<file path="config.mk">
export PLATFORM = ihp-sg13g2
export DESIGN_NAME = weight_loader_flat
export DESIGN_NICKNAME = d
export VERILOG_FILES = /design/src/rtl/weight_loader_if.sv /design/src/rtl/weight_loader.sv /design/src/flat_wrapper.sv
export SDC_FILE = /design/constraint.sdc
export NUM_CORES = 1
export LEC_CHECK = 0
export BUFFER_PORTS_ARGS = -buffer_cell sg13g2_buf_2
export CAP_MARGIN = 20
export CORE_ASPECT_RATIO = 0.5
export CORE_UTILIZATION = 42
export CTS_CLUSTER_DIAMETER = 60
export DETAILED_ROUTE_END_ITERATION = 10
export PLACE_DENSITY_LB_ADDON = 0.05
export SLEW_MARGIN = 5
export SYNTH_ARGS = -nofsm -noshare
export SYNTH_HDL_FRONTEND = slang
export SYNTH_SLANG_ARGS = --single-unit
</file>
<file path="constraint.sdc">
create_clock -name clk -period 1.77 [get_ports clk]
set_clock_uncertainty 0.15 [all_clocks]
set_input_delay 0.2655 -clock clk [delete_from_list [all_inputs] [get_ports clk]]
set_output_delay 0.2655 -clock clk [all_outputs]
set_load 0.01 [all_outputs]
</file>
<file path="src/rtl/weight_loader_if.sv">
// Weight byte stream handshake plus the shared bank write port driven by weight_loader.
interface weight_loader_if #(
  parameter int unsigned ADDR_WIDTH = 11,
  parameter int unsigned DATA_WIDTH = 8,
  parameter int unsigned NUM_BANKS  = 8
);
  logic [DATA_WIDTH-1:0] s_data;
  logic                  s_valid;
  logic                  s_ready;
  logic [NUM_BANKS-1:0]  bank_csen;
  logic                  bank_wren;
  logic [ADDR_WIDTH-1:0] bank_addr;
  logic [DATA_WIDTH-1:0] bank_data;

  modport master (
    output s_data, s_valid,
    input  s_ready, bank_csen, bank_wren, bank_addr, bank_data
  );

  modport slave (
    input  s_data, s_valid,
    output s_ready, bank_csen, bank_wren, bank_addr, bank_data
  );
endinterface

</file>
<file path="src/rtl/weight_loader.sv">
// Weight-fill engine: de-interleaves a byte stream round-robin into NUM_BANKS bank write ports.
// Optional WEIGHT_LOADER_CHECKSUM_EN adds a 16-bit running byte sum on the checksum output.
module weight_loader #(
  parameter int unsigned ADDR_WIDTH = 11,
  parameter int unsigned DATA_WIDTH = 8,
  parameter int unsigned NUM_BANKS  = 8
) (
  input  logic                  clk,
  input  logic                  rst,
  input  logic                  start,
  input  logic [3:0]            layer_id,
  input  logic [ADDR_WIDTH:0]   words_per_bank,
  weight_loader_if.slave        bus,
  output logic [3:0]            layer2weight_cnt,
  output logic                  busy,
  output logic                  done,
  output logic [15:0]           checksum
);
  localparam int unsigned BANK_BITS = $clog2(NUM_BANKS);
  localparam int unsigned K_WIDTH   = ADDR_WIDTH + BANK_BITS + 1;
  localparam int unsigned N_WIDTH   = ADDR_WIDTH + 1;
  localparam logic [N_WIDTH-1:0] DEPTH = N_WIDTH'(1) << ADDR_WIDTH;

  typedef enum logic [1:0] {IDLE, LOAD, DONE} state_t;

  state_t             state;
  logic [K_WIDTH-1:0] k;
  logic [K_WIDTH-1:0] last_k;
  logic [N_WIDTH-1:0] n_clamp;
  logic               beat;

  // Requests larger than a bank are clamped to the bank depth.
  assign n_clamp = (words_per_bank > DEPTH) ? DEPTH : words_per_bank;
  assign beat    = bus.s_valid && bus.s_ready;

  always_ff @(posedge clk) begin
    if (rst) begin
      state            <= IDLE;
      k                <= '0;
      last_k           <= '0;
      bus.s_ready      <= 1'b0;
      bus.bank_csen    <= '0;
      bus.bank_wren    <= 1'b0;
      bus.bank_addr    <= '0;
      bus.bank_data    <= DATA_WIDTH'(0);
      layer2weight_cnt <= '0;
      busy             <= 1'b0;
      done             <= 1'b0;
    end else begin
      bus.bank_csen <= '0;
      bus.bank_wren <= 1'b0;
      bus.bank_addr <= '0;
      bus.bank_data <= DATA_WIDTH'(0);
      done          <= 1'b0;
      unique case (state)
        IDLE: begin
          if (start) begin
            layer2weight_cnt <= layer_id;
            k                <= '0;
            last_k           <= (K_WIDTH'(n_clamp) << BANK_BITS) - K_WIDTH'(1);
            busy             <= 1'b1;
            if (n_clamp == '0) begin
              state <= DONE;
              done  <= 1'b1;
            end else begin
              state       <= LOAD;
              bus.s_ready <= 1'b1;
            end
          end
        end
        LOAD: begin
          if (beat) begin
            // Low bits of the beat count pick the bank, the rest the address.
            bus.bank_wren <= 1'b1;
            bus.bank_csen <= NUM_BANKS'(1) << k[BANK_BITS-1:0];
            bus.bank_addr <= k[BANK_BITS +: ADDR_WIDTH];
            bus.bank_data <= bus.s_data;
            k             <= k + K_WIDTH'(1);
            if (k == last_k) begin
              state       <= DONE;
              bus.s_ready <= 1'b0;
              done        <= 1'b1;
            end
          end
        end
        DONE: begin
          state <= IDLE;
          busy  <= 1'b0;
        end
        default: state <= IDLE;
      endcase
    end
  end

`ifdef WEIGHT_LOADER_CHECKSUM_EN
  logic [15:0] sum_q;

  always_ff @(posedge clk) begin
    if (rst) begin
      sum_q <= '0;
    end else if (state == IDLE && start) begin
      sum_q <= '0;
    end else if (beat) begin
      sum_q <= sum_q + 16'(bus.s_data);
    end
  end

  assign checksum = sum_q;
`else
  assign checksum = 16'h0000;
`endif

endmodule
</file>
<file path="src/flat_wrapper.sv">
// flat-port wrapper written by rule: the top's interface ports become plain ports
module weight_loader_flat 
#(
  parameter int unsigned ADDR_WIDTH = 11,
  parameter int unsigned DATA_WIDTH = 8,
  parameter int unsigned NUM_BANKS  = 8
)
  (clk, rst, start, layer_id, words_per_bank, layer2weight_cnt, busy, done, checksum, bus_s_data, bus_s_valid, bus_s_ready, bus_bank_csen, bus_bank_wren, bus_bank_addr, bus_bank_data);
  weight_loader_if #(.ADDR_WIDTH(ADDR_WIDTH), .DATA_WIDTH(DATA_WIDTH), .NUM_BANKS(NUM_BANKS)) bus_i ();
  input  logic clk;
  input  logic rst;
  input  logic start;
  input  logic [3:0] layer_id;
  input  logic [ADDR_WIDTH:0] words_per_bank;
  output logic [3:0] layer2weight_cnt;
  output logic busy;
  output logic done;
  output logic [15:0] checksum;
  input wire logic [$bits(bus_i.s_data)-1:0] bus_s_data;
  input wire logic [$bits(bus_i.s_valid)-1:0] bus_s_valid;
  output wire logic [$bits(bus_i.s_ready)-1:0] bus_s_ready;
  output wire logic [$bits(bus_i.bank_csen)-1:0] bus_bank_csen;
  output wire logic [$bits(bus_i.bank_wren)-1:0] bus_bank_wren;
  output wire logic [$bits(bus_i.bank_addr)-1:0] bus_bank_addr;
  output wire logic [$bits(bus_i.bank_data)-1:0] bus_bank_data;
  assign bus_i.s_data = bus_s_data;
  assign bus_i.s_valid = bus_s_valid;
  assign bus_s_ready = bus_i.s_ready;
  assign bus_bank_csen = bus_i.bank_csen;
  assign bus_bank_wren = bus_i.bank_wren;
  assign bus_bank_addr = bus_i.bank_addr;
  assign bus_bank_data = bus_i.bank_data;
  weight_loader #(.ADDR_WIDTH(ADDR_WIDTH), .DATA_WIDTH(DATA_WIDTH), .NUM_BANKS(NUM_BANKS)) u_core (.clk(clk), .rst(rst), .start(start), .layer_id(layer_id), .words_per_bank(words_per_bank), .bus(bus_i), .layer2weight_cnt(layer2weight_cnt), .busy(busy), .done(done), .checksum(checksum));
endmodule
</file>
==> results of run 1 <==
==> logic make-up after synthesis <==
family                    after synthesis  share of synthesized area
AOI/OAI and AO/OA                      44                    0.07611
xor gates and xnor gates               30                    0.08155
buffers and inverters                  34                    0.04519
DFF                                    65                     0.5963
other                                   2                   0.002718
and+or+nand+nor                       119                     0.1981
==> path summary, 6_finish.rpt <==
| check | from | end | slack [ps] | cells past startpoint |
|---|---|---|---|---|
| max | u_core.k[1] | u_core.k[14] | 250 | 6 |
| min | layer_id[1] | u_core.layer2weight_cnt[1] | 20 | 3 |
| max reg2reg | u_core.k[1] | u_core.k[14] | 250 | 6 |
| min reg2reg | u_core.last_k[2] | u_core.last_k[2] | 150 | 2 |
==> layer usage <==
metal   up-vias  track usage  part of all wire
Metal4        0            0            0.0041
Metal2      956       0.1318              0.45
Metal5        -            0                 0
Metal3       13       0.1214              0.54
Metal1     1270            -                 -
==> cells in the mapped netlist <==
cell	instances
or2_1	1
xor2_1	23
and3_1	2
dfrbpq_1	65
tielo	1
nand4_1	5
nand2b_1	6
a221oi_1	1
nor2b_1	6
or3_1	2
inv_1	6
buf_1	25
buf_2	3
xnor2_1	7
nand2_1	21
and4_1	2
o21ai_1	20
tiehi	1
and2_1	20
nor4_1	3
or4_1	2
nor4_2	1
nor2_1	26
nor3_1	13
nand3_1	9
a22oi_1	1
a21oi_1	22
==> registers in the layout, summed over array words and instances (netlist names) <==
signal and count:
u_core.layer2weight_cnt 4, u_core.done 1, u_core.bus.bank_wren 1, u_core.bus.bank_data 8
u_core.bus.bank_csen 8, u_core.bus.bank_addr 11, u_core.k 15, u_core.busy 1
u_core.bus.s_ready 1, u_core.last_k 13, u_core.state 2
==> power breakdown <==
part | internal (mW) | total (mW) | switching (mW)
logic | 0.0747 | 0.176 | 0.101
registers | 2.03 | 2.05 | 0.0167
clock network | 1.38 | 1.92 | 0.547
total | 3.48 | 4.15 | 0.665
==> per-stage QoR <==
stage / utilization / setup WS, ps / area [um^2] / instances / hold WS (ps)
after CTS: 0.6169 / 246.0 / 7410 / 467 / 4.621
after global routing: 0.6169 / 103.7 / 7410 / 467 / 16.48
after global placement: 0.5314 / 297.0 / 6383 / 423 / 137.5
after detailed placement: 0.5314 / 257.5 / 6383 / 423 / 144.1
after floorplan: - / 395.9 / 5913 / 373 / 129.1
final: 0.6169 / 253.8 / 7410 / 467 / 20.58
==> worst register-to-register path: cells and delay by family (launching register included) <==
family / cells / stage delay [ps]
simple gates: 4 / 780
flops: 1 / 250
buf+inv: 1 / 130
compound gates: 1 / 70
==> final cells by class <==
class	instances	area (um^2)
sequential	65	3184
timing repair buffer	90	874.5
inverter	6	32.66
multi-input combinational	193	1900
clock inverter	15	81.65
tie	81	587.9
fill	604	4601
clock buffer	17	749.3
==> results.tsv, run 1 <==
metric	value	unit
status	finished, violations left	
failing checks	fanout limit	
initial antenna violation count	0	
Critical Path AT	1520	ps
post-synth cell types	27	
IO buf count	62	
# IOs	79	
Final setup viols	0	
dpl hpwl	7512	um
Residual DRC	0	
root buf cell	buf_8	
Syn Area/Cell	18.16	um^2
dominant cells by area after synthesis	dfrbpq_1 60%, xor2_1 6.3%, a21oi_1 3.7%	
register area share after synthesis	0.5963	
GRT Total Usage	0.06314	
Die Wd	194.5	um
CP Launch Type	register	
fin. max-slew vios	0	
Synth area leader	dfrbpq_1	
CTS resizes	0	
row cnt	20	
Final Hold Vio Count	0	
minimum clock period	1516	ps
CTS tree	built	
cell area after synthesis	5340	um^2
max-fanout violation count	1	
commonest cells after routing, fill and taps aside	65 x dfrbpq_1, 65 x tiehi, 62 x buf_2, 26 x nor2_1, 23 x xor2_1	
Relative slew margins	0.9049	
Vias	2239	
CTS clk-pin slew, worst paths	30	ps
FF+latch count, synth	65	
top-area cell type share of the netlist area	0.5963	
Final Wtd Congestion	0.5398	
H-tree depth	4	
CP Class	reg -> reg	
Initial Util	0.4446	
setup_tns	0	ps
LEAKAGE	339.1	nW
CP max stage delay	270	ps
CP top delay family	simple AND/OR/NAND/NOR gates	
Die Y-Extent	114.7	um
hold buffer count at cts	12	
Worst Tran Pin Value	238.4	ps
DRT Pass-1 Iters	4	
Vias/cell	4.794	
critical-path cell list	and3_1 > and4_1 > buf_1 > nand3_1 > or3_1 > a21oi_1	
Routed WL per cell	20.96	um
WP buf/inv	1	
Slowest cell on crit path	and4_1	
core area	12010	um^2
tapcell count	0	
Design Power	4.149	mW
fmax	0.6595	GHz
DR iter-0 viols	60	
CTS Buf Count	17	
Hold Crit Class	in -> reg	
routed length on Metal3	5300	um
maximum buffer depth of the clock tree	2	
Routed Metal4 length	40	um
first-pass GRT wire length	15470	um
final wirelength	9788	um
crit-path max FO	8	
Synth Warn #	1	
fraction of layout cells with a size suffix above 1	0.1713	
Die Area	22310	um^2
largest net degree at the start of global routing	17	
synth-to-layout area growth	38.77	%
CP endpoint kind	register	
Post-Syn Instances	294	
Max Cap Viol	0	
VDD IR max	3778	uV
GRT overflow	0	
vias in the first global route	2441	
CP required	1780	ps
pwr/cell area	560.0	nW/um^2
antenna viol nets, final	0	
wl on Metal2	4447	um
postcts setup bufs	0	
RSZ-0062 raised after global routing	no	
fin crit share	0.8566	
final net count	482	
clock sink total	65	
clock latency at the later pin of the worst-skew pair	290	ps
Antenna Cells	0	
(Power assumes the default switching activity.)
==> run 2: changes to the inputs <==
==> constraint.sdc (replaced) <==
create_clock -name clk -period 1.66 [get_ports clk]
set_clock_uncertainty 0.15 [all_clocks]
set_input_delay 0.249 -clock clk [delete_from_list [all_inputs] [get_ports clk]]
set_output_delay 0.249 -clock clk [all_outputs]
set_load 0.01 [all_outputs]
==> run 2 against run 1 <==
  * The flow still finishes with violations (fanout limit)
  * Routed wire length grew 0.41%
  * First-iteration DRC count rose by 30%
  * Sequential power is 7% higher
==> results.tsv, run 2 (synthesized netlist as in run 1, its figures left out) <==
metric	value	unit	change
Top Registers	u_core.k (15), u_core.last_k (13), u_core.bus.bank_addr (11)		
Antenna Cells	0		unchanged
Residual DRC	0		unchanged
wl on Metal2	4617	um	+3.8%
failing checks	fanout limit		
GRT Total Usage	0.06287		-0.0002675
CTS tree	built		
CTS clk-pin slew, worst paths	30	ps	about the same
minimum clock period	1455	ps	-61.59 ps
vias in the first global route	2423		-0.74%
Relative slew margins	0.8845		-0.02041
Worst Setup SP	u_core.k[1]		
H-tree depth	4		unchanged
postcts setup bufs	0		unchanged
hold buffer count at cts	13		+1
commonest cells after routing, fill and taps aside	65 x dfrbpq_1, 65 x tiehi, 63 x buf_2, 26 x nor2_1, 23 x xor2_1		
Final Wtd Congestion	0.5372		-0.48%
antenna viol nets, final	0		unchanged
row cnt	20		unchanged
Hold Crit Class	in -> reg		
R2R cell count	6		unchanged
Die Area	22310	um^2	unchanged
RSZ-0062 raised after global routing	no		
GRT overflow	0		unchanged
Design Power	4.424	mW	+6.6%
Final setup viols	0		unchanged
DRT Pass-1 Iters	5		+1
Critical Path AT	1470	ps	-50 ps
Routed WL per cell	20.91	um	-0.23%
RR Startpoint	u_core.k[1]		
VDD IR max	14130	uV	+270%
DR iter-0 viols	78		+30%
Die Wd	194.5	um	unchanged
tapcell count	0		unchanged
largest net degree at the start of global routing	17		unchanged
CTS resizes	0		unchanged
fin crit share	0.8763		+0.01966
IO buf count	62		unchanged
pwr/cell area	594.4	nW/um^2	+6.1%
R2R Path End	u_core.k[11]		
Max Cap Viol	0		unchanged
max-fanout violation count	1		unchanged
crit-path max FO	8		unchanged
Final Hold Vio Count	0		unchanged
CP Launch Type	register		
fin. max-slew vios	0		unchanged
CTS Buf Count	17		unchanged
fraction of layout cells with a size suffix above 1	0.1723		+0.001034
final net count	485		+0.62%
status	finished, violations left		
max reg flops	15		unchanged
reg2reg setup slack	210	ps	-50 ps
final wirelength	9828	um	+0.41%
fmax	0.6874	GHz	+4.2%
root buf cell	buf_8		
critical path capture point	u_core.k[11]		
fillers	623		+3.1%
Vias	2259		+0.89%
# IOs	79		unchanged
maximum buffer depth of the clock tree	2		unchanged
LEAKAGE	332.3	nW	-2.0%
Routed Metal4 length	100	um	+150%
clock latency at the later pin of the worst-skew pair	290	ps	about the same
Initial Util	0.4446		unchanged
CP endpoint kind	register		
dpl hpwl	7463	um	-0.66%
Vias/cell	4.806		+0.25%
largest register by flop count	u_core.k		
clock sink total	65		unchanged
core area	12010	um^2	unchanged
Worst Tran Pin Value	289.6	ps	+51.18 ps
CP Class	reg -> reg		
setup_tns	0	ps	unchanged
Die Y-Extent	114.7	um	unchanged
DP Worst Slack	197.0	ps	-60.45 ps
initial antenna violation count	0		unchanged
first-pass GRT wire length	15340	um	-0.88%
Setup WS post-layout	205.3	ps	-48.41 ps
CP required	1680	ps	-100 ps
routed length on Metal3	5092	um	-3.9%
synth-to-layout area growth	39.38	%	
Hold Path Depth	3		unchanged
-- run 2: cell count changes in the layout (fill, tap and decap cells not counted) --
cell / before / now
dlygate4sd3_1: 12 / 13
buf_1: 16 / 17
buf_2: 62 / 63
-- run 2: cell type report --
type                       count  area, um^2  share of cell area
inverter                       6       32.66            0.004388
clock buffer                  17       749.3              0.1007
clock inverter                15       81.65             0.01097
tie                           81       587.9             0.07899
multi-input combinational    193        1900              0.2552
timing repair buffer          93       907.2              0.1219
sequential                    65        3184              0.4278
-- run 2: worst max-delay path, stage by stage (launching register included) --
cell,delay [ps]
dfrbpq_1,250
and3_1,210
and4_1,250
buf_1,130
nand4_1,130
xor2_1,130
nor2_1,60
-- run 2: where the power goes --
| part | total [mW] | internal [mW] | switching, mW |
|---|---|---|---|
| combinational | 0.190 | 0.0819 | 0.108 |
| clock | 2.05 | 1.47 | 0.580 |
| sequential | 2.19 | 2.17 | 0.0181 |
-- run 2: stage by stage --
| step | cells | instance area (um^2) | hold slack [ps] | utilization |
|---|---|---|---|---|
| 2_1_floorplan | 373 | 5913 | 129.1 | - |
| 3_3_place_gp | 425 | 6399 | 137.0 | 0.5328 |
| 3_5_place_dp | 425 | 6399 | 144.2 | 0.5328 |
| 4_1_cts | 470 | 7443 | 19.79 | 0.6196 |
| 5_1_grt | 470 | 7443 | 31.16 | 0.6196 |
| 6_report | 470 | 7443 | 38.63 | 0.6196 |
-- run 2: worst min-delay path by stage --
stage	slack (ps)	startpoint	endpoint
3_5_place_dp	140	u_core.last_k[2]	u_core.last_k[2]
4_1_cts	20	words_per_bank[3]	u_core.last_k[6]
3_3_place_gp	140	u_core.layer2weight_cnt[0]	u_core.layer2weight_cnt[0]
2_1_floorplan	130	u_core.last_k[2]	u_core.last_k[2]
6_report	40	words_per_bank[10]	u_core.last_k[13]
5_1_grt	30	words_per_bank[3]	u_core.last_k[6]
-- run 2: layer usage --
layer,share of wire,track usage,up-vias
Metal4,0.010,0,4
Metal5,0.0016,0,-
Metal3,0.52,0.1143,28
Metal2,0.47,0.1406,946
Metal1,-,-,1281
==> run 3: changes to the inputs <==
--- a/config.mk
+++ b/config.mk
@@ -8,11 +8,12 @@
 export BUFFER_PORTS_ARGS = -buffer_cell sg13g2_buf_2
 export CAP_MARGIN = 20
 export CORE_ASPECT_RATIO = 0.5
-export CORE_UTILIZATION = 42
+export CORE_MARGIN = 20
+export CORE_UTILIZATION = 53
 export CTS_CLUSTER_DIAMETER = 60
 export DETAILED_ROUTE_END_ITERATION = 10
 export PLACE_DENSITY_LB_ADDON = 0.05
-export SLEW_MARGIN = 5
+export SLEW_MARGIN = 20
 export SYNTH_ARGS = -nofsm -noshare
 export SYNTH_HDL_FRONTEND = slang
 export SYNTH_SLANG_ARGS = --single-unit
==> run 3 against run 2 <==
  * The flow still finishes with violations (fanout limit)
  * Design area unchanged
  * Worst hold slack gained 6.7 ps
  * Critical path depth rose by 1
  * Largest cell class unchanged
==> results.tsv, run 3 (synthesized netlist as in run 1, its figures left out) <==
metric	value	unit	change
largest register by flop count	u_core.k		
GRT overflow	0		unchanged
final wirelength	10300	um	+4.8%
max reg flops	15		unchanged
initial antenna violation count	0		unchanged
RSZ-0062 raised after global routing	no		
status	finished, violations left		
row cnt	18		-10%
Worst Tran Pin Value	314.3	ps	+24.69 ps
R2R Path End	u_core.k[9]		
fin crit share	0.9002		+0.02386
LEAKAGE	190.3	nW	-43%
Vias	2321		+2.7%
DR iter-0 viols	112		+44%
dpl hpwl	7429	um	-0.46%
CP Launch Type	primary input		
Antenna Cells	0		unchanged
Final Wtd Congestion	0.5543		+3.2%
CTS resizes	0		unchanged
Hold Path Depth	3		unchanged
antenna viol nets, final	0		unchanged
reg2reg setup slack	220	ps	about the same
tapcell count	0		unchanged
synth-to-layout area growth	39.38	%	unchanged
Initial Util	0.5542		+0.1097
minimum clock period	1494	ps	+39.61 ps
VDD IR max	8560	uV	-39%
final net count	485		unchanged
CP Class	in -> reg		
Relative slew margins	0.8746		-0.009847
RR Startpoint	u_core.k[1]		
clock sink total	65		unchanged
Die Area	20190	um^2	-9.5%
fraction of layout cells with a size suffix above 1	0.1723		unchanged
CP endpoint kind	register		
H-tree depth	4		unchanged
CTS tree	built		
failing checks	fanout limit		
min-delay src	words_per_bank[10]		
Final Hold Vio Count	0		unchanged
Top Registers	u_core.k (15), u_core.last_k (13), u_core.bus.bank_addr (11)		
Die Wd	182.0	um	-6.4%
GRT Total Usage	0.07223		+0.009359
crit-path max FO	8		unchanged
commonest cells after routing, fill and taps aside	65 x dfrbpq_1, 65 x tiehi, 63 x buf_2, 26 x nor2_1, 23 x xor2_1		
CP required	1670	ps	about the same
Vias/cell	4.938		+2.7%
CTS Buf Count	17		unchanged
Setup WS post-layout	165.7	ps	-39.61 ps
Die Y-Extent	111.0	um	-3.3%
fin. max-slew vios	0		unchanged
first-pass GRT wire length	16260	um	+6.0%
max-fanout violation count	1		unchanged
maximum buffer depth of the clock tree	2		unchanged
DRT Pass-1 Iters	4		-1
clock latency at the later pin of the worst-skew pair	290	ps	about the same
Hold Crit Class	in -> reg		
root buf cell	buf_8		
# IOs	79		unchanged
Critical Path AT	1510	ps	+40 ps
largest net degree at the start of global routing	17		unchanged
fmax	0.6692	GHz	-2.7%
IO buf count	62		unchanged
Max Cap Viol	0		unchanged
Residual DRC	0		unchanged
Routed WL per cell	21.92	um	+4.8%
pwr/cell area	594.1	nW/um^2	about the same
Final setup viols	0		unchanged
CTS clk-pin slew, worst paths	30	ps	about the same
setup_tns	0	ps	unchanged
Endpoint, Worst Hold	u_core.last_k[13]		
vias in the first global route	2532		+4.5%
R2R cell count	6		unchanged
DP Worst Slack	193.7	ps	-3.372 ps
core area	9634	um^2	-20%
==> run 3: cell counts in the layout (fill, tap and decap cells not counted) <==
No cell type changed its count.
==> run 3: worst max-delay path by stage <==
stage | start | to | slack (ps) | cells past startpoint
floorplan | words_per_bank[1] | u_core.last_k[14] | 300 | 5
global placement | bus_s_valid | u_core.k[9] | 240 | 7
detailed placement | words_per_bank[1] | u_core.last_k[14] | 190 | 6
CTS | rst | u_core.bus.bank_addr[5] | 160 | 7
global route | rst | u_core.bus.bank_addr[5] | 30 | 7
finish | rst | u_core.bus.bank_addr[5] | 170 | 7
==> run 3: metrics by stage <==
stage | total power, mW | hold slack [ps] | instance area, um^2 | instances | utilization
after floorplan | 2.311 | 129.1 | 5913 | 373 | -
after global placement | 2.367 | 136.6 | 6399 | 425 | 0.6642
after detailed placement | 2.372 | 145.1 | 6399 | 425 | 0.6642
after CTS | 4.438 | 32.02 | 7443 | 470 | 0.7725
after global routing | 4.547 | 43.90 | 7443 | 470 | 0.7725
final | 4.422 | 45.38 | 7443 | 470 | 0.7725
==> run 3: routing by layer <==
| layer | vias to the layer above | GRT usage | routed length (um) |
|---|---|---|---|
| Metal1 | 1275 | - | - |
| Metal3 | 25 | 0.1285 | 5119 |
| Metal5 | - | 0 | 0 |
| Metal2 | 1021 | 0.1647 | 5122 |
| Metal4 | 0 | 0 | 59 |
==> run 3: repair_timing <==
action	CTS	global route
endpoints found under the setup margin	0	0
endpoints found under the hold margin	17	0
setup buffers	0	0
hold buffers	13	0
==> run 3: worst max-delay path, cell delays in order <==
cell and delay [ps]:
dlygate4sd3_1 360, buf_2 110, inv_1 120, nand2_1 180
inv_1 170, buf_1 190, and2_1 130
==> run 3: cell type report <==
class,instances,area [um^2]
sequential,65,3184
fill,391,2192
multi-input combinational,193,1900
timing repair buffer,93,907.2
clock buffer,17,749.3
tie,81,587.9
clock inverter,15,81.65
inverter,6,32.66
==> run 3: power breakdown <==
part           total (mW)  switching [mW]  internal, mW
sequential           2.19          0.0188          2.17
clock                2.04           0.574          1.47
combinational       0.194           0.112        0.0819
total                4.42           0.705          3.72
